`config.mk`:
```
export PLATFORM = asap7
export DESIGN_NAME = fft_butterfly_stage
export DESIGN_NICKNAME = d
export VERILOG_FILES = /design/src/rtl/fft_butterfly_stage.sv
export SDC_FILE = /design/constraint.sdc
export NUM_CORES = 2
export LEC_CHECK = 0
export BUFFER_PORTS_ARGS = -buffer_cell BUFx2_ASAP7_75t_R
export CORE_MARGIN = 1.5
export CORE_UTILIZATION = 60
export CORNER = TC
export CTS_CLUSTER_DIAMETER = 10
export CTS_CLUSTER_SIZE = 14
export DETAILED_ROUTE_END_ITERATION = 8
export GPL_TIMING_DRIVEN = 0
export PLACE_DENSITY = 0.81
export REMOVE_ABC_BUFFERS = 1
export SYNTH_ARGS = -nofsm -noshare
export SYNTH_HDL_FRONTEND = slang
export SYNTH_SLANG_ARGS = --single-unit
```
`constraint.sdc`:
```
# times in ps, capacitances in fF
create_clock -name clk -period 1540 [get_ports clk]
set_input_delay 462 -clock clk [delete_from_list [all_inputs] [get_ports clk]]
set_output_delay 462 -clock clk [all_outputs]
set_load 1 [all_outputs]
```
`src/rtl/fft_butterfly_stage.sv`:
```
// Four-stage pipelined radix-2 DIT butterfly: A = a + w*b, B = a - w*b, Q2.10 twiddles.
// Optional macro FFT_BFLY_SCALE_EN halves every result (round half-up) before saturation.
module fft_butterfly_stage #(
  parameter int unsigned N  = 16,
  parameter int unsigned DW = 16,
  parameter int unsigned TW = 12
) (
  input  logic                        clk,
  input  logic                        rst,
  input  logic                        clear,
  input  logic                        inverse,
  input  logic                        tw_valid,
  input  logic [(N/2)*2*TW-1:0]       tw_bus,
  input  logic                        in_valid,
  output logic                        in_ready,
  input  logic [$clog2(N/2)-1:0]      tw_idx,
  input  logic [2*DW-1:0]             a_in,
  input  logic [2*DW-1:0]             b_in,
  output logic                        out_valid,
  input  logic                        out_ready,
  output logic [2*DW-1:0]             a_out,
  output logic [2*DW-1:0]             b_out,
  output logic                        stage_done,
  output logic                        ovf
);

  localparam int unsigned IW = $clog2(N/2);
  localparam int unsigned PW = DW + TW;
  localparam int unsigned SW = PW + 1;
  localparam int unsigned RW = DW + 2;
  localparam int unsigned AW = DW + 3;
  localparam int unsigned FB = TW - 2;

  localparam logic signed [TW-1:0] TwMin = {1'b1, {(TW-1){1'b0}}};
  localparam logic signed [TW-1:0] TwMax = {1'b0, {(TW-1){1'b1}}};
  localparam logic signed [SW-1:0] RndK  = SW'(2 ** (FB - 1));
  localparam logic signed [AW-1:0] SatHi = AW'(2 ** (DW - 1) - 1);
  localparam logic signed [AW-1:0] SatLo = ~SatHi;
  localparam logic [IW-1:0]        CntLast = IW'(N / 2 - 1);

  logic adv;
  logic accept;
  logic hs;

  assign adv      = !out_valid || out_ready;
  assign in_ready = adv && tw_valid && !clear;
  assign accept   = in_valid && in_ready;
  assign hs       = out_valid && out_ready;

  // Twiddle selection and conjugation
  logic [2*TW-1:0]       tw_word;
  logic signed [TW-1:0]  w_re;
  logic signed [TW-1:0]  w_im;
  logic signed [TW-1:0]  w_im_eff;

  always_comb begin
    tw_word = '0;
    for (int i = 0; i < int'(N / 2); i++) begin
      if (tw_idx == IW'(i)) begin
        tw_word = tw_bus[i*2*TW +: 2*TW];
      end
    end
  end

  assign w_re = tw_word[2*TW-1:TW];
  assign w_im = tw_word[TW-1:0];

  // -(-2.0) is not representable, so it clamps to the largest positive twiddle.
  always_comb begin
    w_im_eff = w_im;
    if (inverse) begin
      w_im_eff = (w_im == TwMin) ? TwMax : -w_im;
    end
  end

  // P1: operand and twiddle registers
  logic                  v1;
  logic signed [DW-1:0]  p1_ar, p1_ai, p1_br, p1_bi;
  logic signed [TW-1:0]  p1_wr, p1_wi;

  always_ff @(posedge clk or posedge rst) begin
    if (rst) begin
      v1    <= 1'b0;
      p1_ar <= '0;
      p1_ai <= '0;
      p1_br <= '0;
      p1_bi <= '0;
      p1_wr <= '0;
      p1_wi <= '0;
    end else if (clear) begin
      v1 <= 1'b0;
    end else if (adv) begin
      v1    <= accept;
      p1_ar <= a_in[2*DW-1:DW];
      p1_ai <= a_in[DW-1:0];
      p1_br <= b_in[2*DW-1:DW];
      p1_bi <= b_in[DW-1:0];
      p1_wr <= w_re;
      p1_wi <= w_im_eff;
    end
  end

  // P2: partial products
  logic                  v2;
  logic signed [DW-1:0]  p2_ar, p2_ai;
  logic signed [PW-1:0]  p2_rr, p2_ii, p2_ri, p2_ir;

  always_ff @(posedge clk or posedge rst) begin
    if (rst) begin
      v2    <= 1'b0;
      p2_ar <= '0;
      p2_ai <= '0;
      p2_rr <= '0;
      p2_ii <= '0;
      p2_ri <= '0;
      p2_ir <= '0;
    end else if (clear) begin
      v2 <= 1'b0;
    end else if (adv) begin
      v2    <= v1;
      p2_ar <= p1_ar;
      p2_ai <= p1_ai;
      p2_rr <= PW'(p1_br) * PW'(p1_wr);
      p2_ii <= PW'(p1_bi) * PW'(p1_wi);
      p2_ri <= PW'(p1_br) * PW'(p1_wi);
      p2_ir <= PW'(p1_bi) * PW'(p1_wr);
    end
  end

  // P3: complex product, rounded back to sample scale
  logic signed [SW-1:0]  pr_full, pi_full;
  logic signed [RW-1:0]  pr_rnd, pi_rnd;

  assign pr_full = SW'(p2_rr) - SW'(p2_ii);
  assign pi_full = SW'(p2_ri) + SW'(p2_ir);
  assign pr_rnd  = RW'((pr_full + RndK) >>> FB);
  assign pi_rnd  = RW'((pi_full + RndK) >>> FB);

  logic                  v3;
  logic signed [DW-1:0]  p3_ar, p3_ai;
  logic signed [RW-1:0]  p3_pr, p3_pi;

  always_ff @(posedge clk or posedge rst) begin
    if (rst) begin
      v3    <= 1'b0;
      p3_ar <= '0;
      p3_ai <= '0;
      p3_pr <= '0;
      p3_pi <= '0;
    end else if (clear) begin
      v3 <= 1'b0;
    end else if (adv) begin
      v3    <= v2;
      p3_ar <= p2_ar;
      p3_ai <= p2_ai;
      p3_pr <= pr_rnd;
      p3_pi <= pi_rnd;
    end
  end

  // P4: add/subtract, optional halving, saturation
  function automatic logic [DW:0] sat_fn(input logic signed [AW-1:0] x);
    if (x > SatHi) begin
      return {1'b1, SatHi[DW-1:0]};
    end else if (x < SatLo) begin
      return {1'b1, SatLo[DW-1:0]};
    end else begin
      return {1'b0, x[DW-1:0]};
    end
  endfunction

  logic signed [AW-1:0] r_ar, r_ai, r_br, r_bi;
  logic [DW:0]          s_ar, s_ai, s_br, s_bi;
  logic                 any_sat;

  always_comb begin
    r_ar = AW'(p3_ar) + AW'(p3_pr);
    r_ai = AW'(p3_ai) + AW'(p3_pi);
    r_br = AW'(p3_ar) - AW'(p3_pr);
    r_bi = AW'(p3_ai) - AW'(p3_pi);
`ifdef FFT_BFLY_SCALE_EN
    r_ar = (r_ar + AW'(1)) >>> 1;
    r_ai = (r_ai + AW'(1)) >>> 1;
    r_br = (r_br + AW'(1)) >>> 1;
    r_bi = (r_bi + AW'(1)) >>> 1;
`endif
    s_ar    = sat_fn(r_ar);
    s_ai    = sat_fn(r_ai);
    s_br    = sat_fn(r_br);
    s_bi    = sat_fn(r_bi);
    any_sat = s_ar[DW] || s_ai[DW] || s_br[DW] || s_bi[DW];
  end

  always_ff @(posedge clk or posedge rst) begin
    if (rst) begin
      out_valid <= 1'b0;
      a_out     <= '0;
      b_out     <= '0;
      ovf       <= 1'b0;
    end else if (clear) begin
      out_valid <= 1'b0;
      ovf       <= 1'b0;
    end else if (adv) begin
      out_valid <= v3;
      if (v3) begin
        a_out <= {s_ar[DW-1:0], s_ai[DW-1:0]};
        b_out <= {s_br[DW-1:0], s_bi[DW-1:0]};
        ovf   <= ovf || any_sat;
      end
    end
  end

  // Output handshake counter; a handshake coinciding with clear is dropped.
  logic [IW-1:0] cnt;

  always_ff @(posedge clk or posedge rst) begin
    if (rst) begin
      cnt        <= '0;
      stage_done <= 1'b0;
    end else if (clear) begin
      cnt        <= '0;
      stage_done <= 1'b0;
    end else begin
      stage_done <= hs && (cnt == CntLast);
      if (hs) begin
        cnt <= (cnt == CntLast) ? '0 : cnt + IW'(1);
      end
    end
  end

endmodule

```
---- Word level (Yosys, flattened, before mapping) ----
Cells that the tools add are included.
Widths: inputs -> output; s select.
word-level totals
  input bits .............................. 266
  output and inout port bits .............. 68
  register bits after elaboration ......... 373
cells by class
  $add $sub $neg .......................... 10
  muxes and demuxes ....................... 33
  reductions and logical operators ........ 19
  eq/ne operators ......................... 9
  bitwise operators ....................... 1
  $lt $le $gt $ge ......................... 8
  multiply operators ...................... 4
operator list
  kind                    number
  $mux 24                 8
  $mux 17                 8
  $mul 16x12->28          4
  $gt 19x16->1 const B    4
  $lt 19x16->1 const B    4
  $add 28x11->28 const B  2
  $add 16x18->19          2
  $sub 16x18->19          2
  $add 28x28->28          1
  $sub 28x28->28          1
  $mux 12                 2
  $eq 3x3->1 const B      5
  $eq 12x12->1 const B    1
  $mux 1                  12
  $neg 12->12             1
  $mux 3                  3
  $eq 3x2->1 const B      2
  $reduce_bool 2->1       3
  $logic_and 1x1->1       5
  $logic_or 1x1->1        5
  $reduce_and 2->1        2
  $add 3x1->3 const B     1
  $eq 3x1->1 const B      1
  $logic_not 3->1         1
  3 further kinds         4

---- Longest topological paths before layout ----
  depth after elaboration ................. 12
  gate-level depth with buffers ........... 31
  gate-level depth less buffers ........... 27

---- Worst setup path before layout ----
Ideal clock, no wire load.
  path type ............................... in2out
  start point ............................. input port clear
  end point ............................... output port in_ready
  stages .................................. 5
  path slack .............................. 454.3 ps
  arrival ................................. 623.7 ps
  cells stage by stage .................... BUFx2 > INVx1 > BUFx2 > BUFx2 > AND3x1
on the way
  word-level cells in the longest chain between the ends .. 2
RTL lines
  element            line  RTL
  from (decl)        10    input logic clear,
  $logic_not 1->1    46    assign in_ready = adv && tw_valid && !clear;
  $logic_and 1x1->1  46
  to (decl)          15    output logic in_ready,
No other way between the ends.

---- Worst setup path in the final report ----
  start point ............................. register p1_wi[11]
  end point ............................... register p2_ii[26]
on the way
  word-level cells in the longest chain between the ends .. 1
RTL lines
  element                 line  RTL
  from (decl)             79    logic signed [TW-1:0] p1_wr, p1_wi;
  from (signal assigned)  99    p1_wi <= w_im_eff;
  $mul 16x12->28          124   p2_ii <= PW'(p1_bi) * PW'(p1_wi);
  to (signal assigned)    124
  to (decl)               106   logic signed [PW-1:0] p2_rr, p2_ii, p2_ri, p2_ir;
No other way between the ends.
A chain may end at the register's enable or synchronous reset.

==> results.toml <==
[outcome]
status = "complete, no violations"

[synthesis]
synth.top_cell.area_share_pct = 19.57
synth_top_flop_cell = "DFFASRHQNx1"
synth-warning-count = 1
post_synth_num_cell_types = 45
yosysSeqAreaShare_pct = 19.57
synth_top_cell_by_area = "DFFASRHQNx1"
synth_seq_cells = 373
synth_area_um2 = 722.6
synth_area_leaders = "DFFASRHQNx1 (20%), FAx1 (18%), NOR2x1 (9.1%)"
postSynthCellCount = 5876
avgSynthCellArea_um2 = 0.1230
async_flop_share_pct = 100.0

[clock_tree]
cts_root_buf = "BUFx8"
clkTransAtPathRegs_ps = 13
hold_buffers = 0
cts_tree = "built"
cts.htree.levels = 2
cts_sinks = 373
cts-resized-gates = 0
cts_buffer_depth = 3
numCtsBuffers = 35
clk_latency_ps = 100
cts_setup_buffers = 0

[detailed_routing]
drtAntennaViolNets = 0
drtPass1Iterations = 5
vias = 49590
drt_iter0_drc = 1108
drcViolationCount = 0
routedWlPerCell_um = 2.234
viasPerCell = 7.316
drt_wl_total_um = 15150

[sta]
slew_headroom_pct = 0.7412
clock_skew_ps = 11.15
fin_crit_ps = 1132
tightest_slew_ps = 317.6
period_share_pct = 73.53
max_freq_mhz = 883.1
rsz0062_at_grt = "no"
finalHoldViolCount = 0
finalSetupViolCount = 0
slew_violations = 0

[worst_setup_path]
path_delay_family = "adder cells"
path_cells = "INVx1 > AND2x2 > FAx1 > INVx1 > FAx1 > INVx1 > FAx1 > INVx1 > FAx1 > INVx1 > FAx1 > AND2x2 > OR3x1 > OR3x1 > AO221x1 > AND3x1 > MAJx2 > MAJx2 > MAJx2 > MAJx2 > OA21x2 > AO221x1 > XOR2x2 > AO21x1"
critPathCapture = "p2_ii[26]"
crit_path_start_kind = "flip-flop"
slowest_stage = "FAx1"
worstRegToRegCells = 24
r2r_slack_ps = 408
crit_start = "p1_wi[11]"
rr_endpoint = "p2_ii[26]"
path_depth = 24
crit_fanout = 31
crit_arrival_ps = 1208
r2r_start = "p1_wi[11]"
crit_path_end_kind = "flip-flop"
crit_required_ps = 1615
max_stage_delay_ps = 130
crit_type = "reg2reg"
critPathBufInv = 5

[floorplan]
ioPinCount = 334
dieArea_mm2 = 0.001422
die_w_um = 37.70
coreArea_mm2 = 0.001198
row_count = 128
start_util_pct = 60.31
die_h_um = 37.70

[global_route]
grt_usage_pct = 12.79
grt_max_degree = 58
grt_pass1_wl_um = 24220
overflow = 0
grt_pass1_vias = 47800

[finish]
nNetsFinal = 7352
num_antenna_cells = 0
layout-drive-gt1-share_pct = 34.32
nFillCells = 5822
area_growth_pct = 10.10
final_core_util_pct = 66.40

[place]
hpwl_um = 12410
place_congestion = 0.6591
port_buffers = 333

[min_path]
holdCritStartpoint = "p2_ai[0]"
hp-class = "reg2reg"

[run]
max_cap_viol_count = 0
[cells in the mapped netlist (3+ instances only)]
master,number
AND2x2,254
AND3x1,104
AND4x1,20
AND5x1,4
AO211x2,3
AO21x1,213
AO221x1,31
AO222x2,18
AO22x1,24
AO31x2,7
AO32x1,36
AOI211x1,18
AOI21x1,126
AOI221x1,5
AOI22x1,13
BUFx2,333
BUFx3,9
BUFx6f,3
DFFASRHQNx1,373
FAx1,641
INVx1,1098
MAJx2,172
NAND2x1,240
NAND3x1,4
NOR2x1,754
NOR3x1,5
OA211x2,88
OA21x2,270
OA222x2,4
OA22x2,12
OA31x2,7
OAI21x1,33
OAI22x1,11
OR2x2,210
OR3x1,77
OR4x1,32
OR5x1,5
XNOR2x1,3
XNOR2x2,403
XOR2x2,208
[per-stage QoR]
stage | worst slack, ps | cell area [um2] | instances | hold WS [ps] | setup TNS, ps
floorplan | -613.2 | 713.4 | 5903 | 53.67 | -142004
global placement | -1343 | 747.0 | 6557 | 56.39 | -398632
detailed placement | 420.4 | 775.0 | 6690 | 56.87 | 0
CTS | 414.7 | 788.3 | 6739 | 57.08 | 0
global route | 370.7 | 795.5 | 6778 | 58.00 | 0
finish | 407.7 | 795.5 | 6778 | 56.47 | 0
[routing by layer]
| metal | GRT usage (%) | routed length, um |
|---|---|---|
| M2 | 27.79 | 4644 |
| M7 | 0 | 5 |
| M4 | 4.393 | 2152 |
| M5 | 2.537 | 425 |
| M6 | 0 | 1 |
| M3 | 27.54 | 7915 |
[kinds of logic after synthesis]
family                   synth area share (%)
AO/OA/AOI/OAI                           14.42
XOR/XNOR                                13.63
adder cells (fa/ha/maj)                 21.23
buffers and inverters                   10.19
flip-flops                              19.57
other                                0.006053
AND/OR/NAND/NOR                         20.94
[cell usage in the layout, fill, tap and decap left out, types with 208 or more instances in the layout]
cell type,count
DFFASRHQNx1,373
NAND2x1,240
OA21x2,270
FAx1,641
TIEHIx1,373
BUFx2,337
OR2x2,210
XOR2x2,208
AND2x2,254
NOR2x1,754
XNOR2x2,403
AO21x1,213
INVx1,1096
[registers in the layout (all words and copies together), names as in the netlist, 3 cells and up]
signal / count
p1_bi: 16
p3_ar: 16
p3_pr: 18
p3_pi: 18
p2_ir: 28
p1_wi: 12
p2_ai: 16
a_out: 32
p1_ai: 16
p2_ar: 16
b_out: 32
cnt: 3
p1_ar: 16
p1_br: 16
p3_ai: 16
p2_ii: 28
p2_ri: 28
p2_rr: 28
p1_wr: 12
[final cells by class]
class / instances / area (um2) / area share [%]
clock buffers: 42 / 11.37 / 1.430
flip-flops and latches: 373 / 141.4 / 17.77
tie cells: 373 / 16.32 / 2.051
clock inverters: 7 / 1.968 / 0.2474
inverters: 1100 / 48.23 / 6.063
multi-input cells: 4057 / 507.5 / 63.79
well taps: 321 / 9.360 / 1.177
repair buffers: 505 / 59.41 / 7.468
[worst min path at each step]
stage / endpoint / slack, ps / cells after the start
floorplan: p2_rr[0] / 54 / 1
global placement: p2_ir[0] / 56 / 1
detailed placement: p2_ii[0] / 57 / 1
CTS: p2_ir[0] / 57 / 1
global route: p2_rr[0] / 58 / 1
finish: p2_ai[0] / 56 / 1
Power is left out: the tool's default activity adds up to more than one toggle a clock period on the data nets, which glitch-free logic cannot reach.
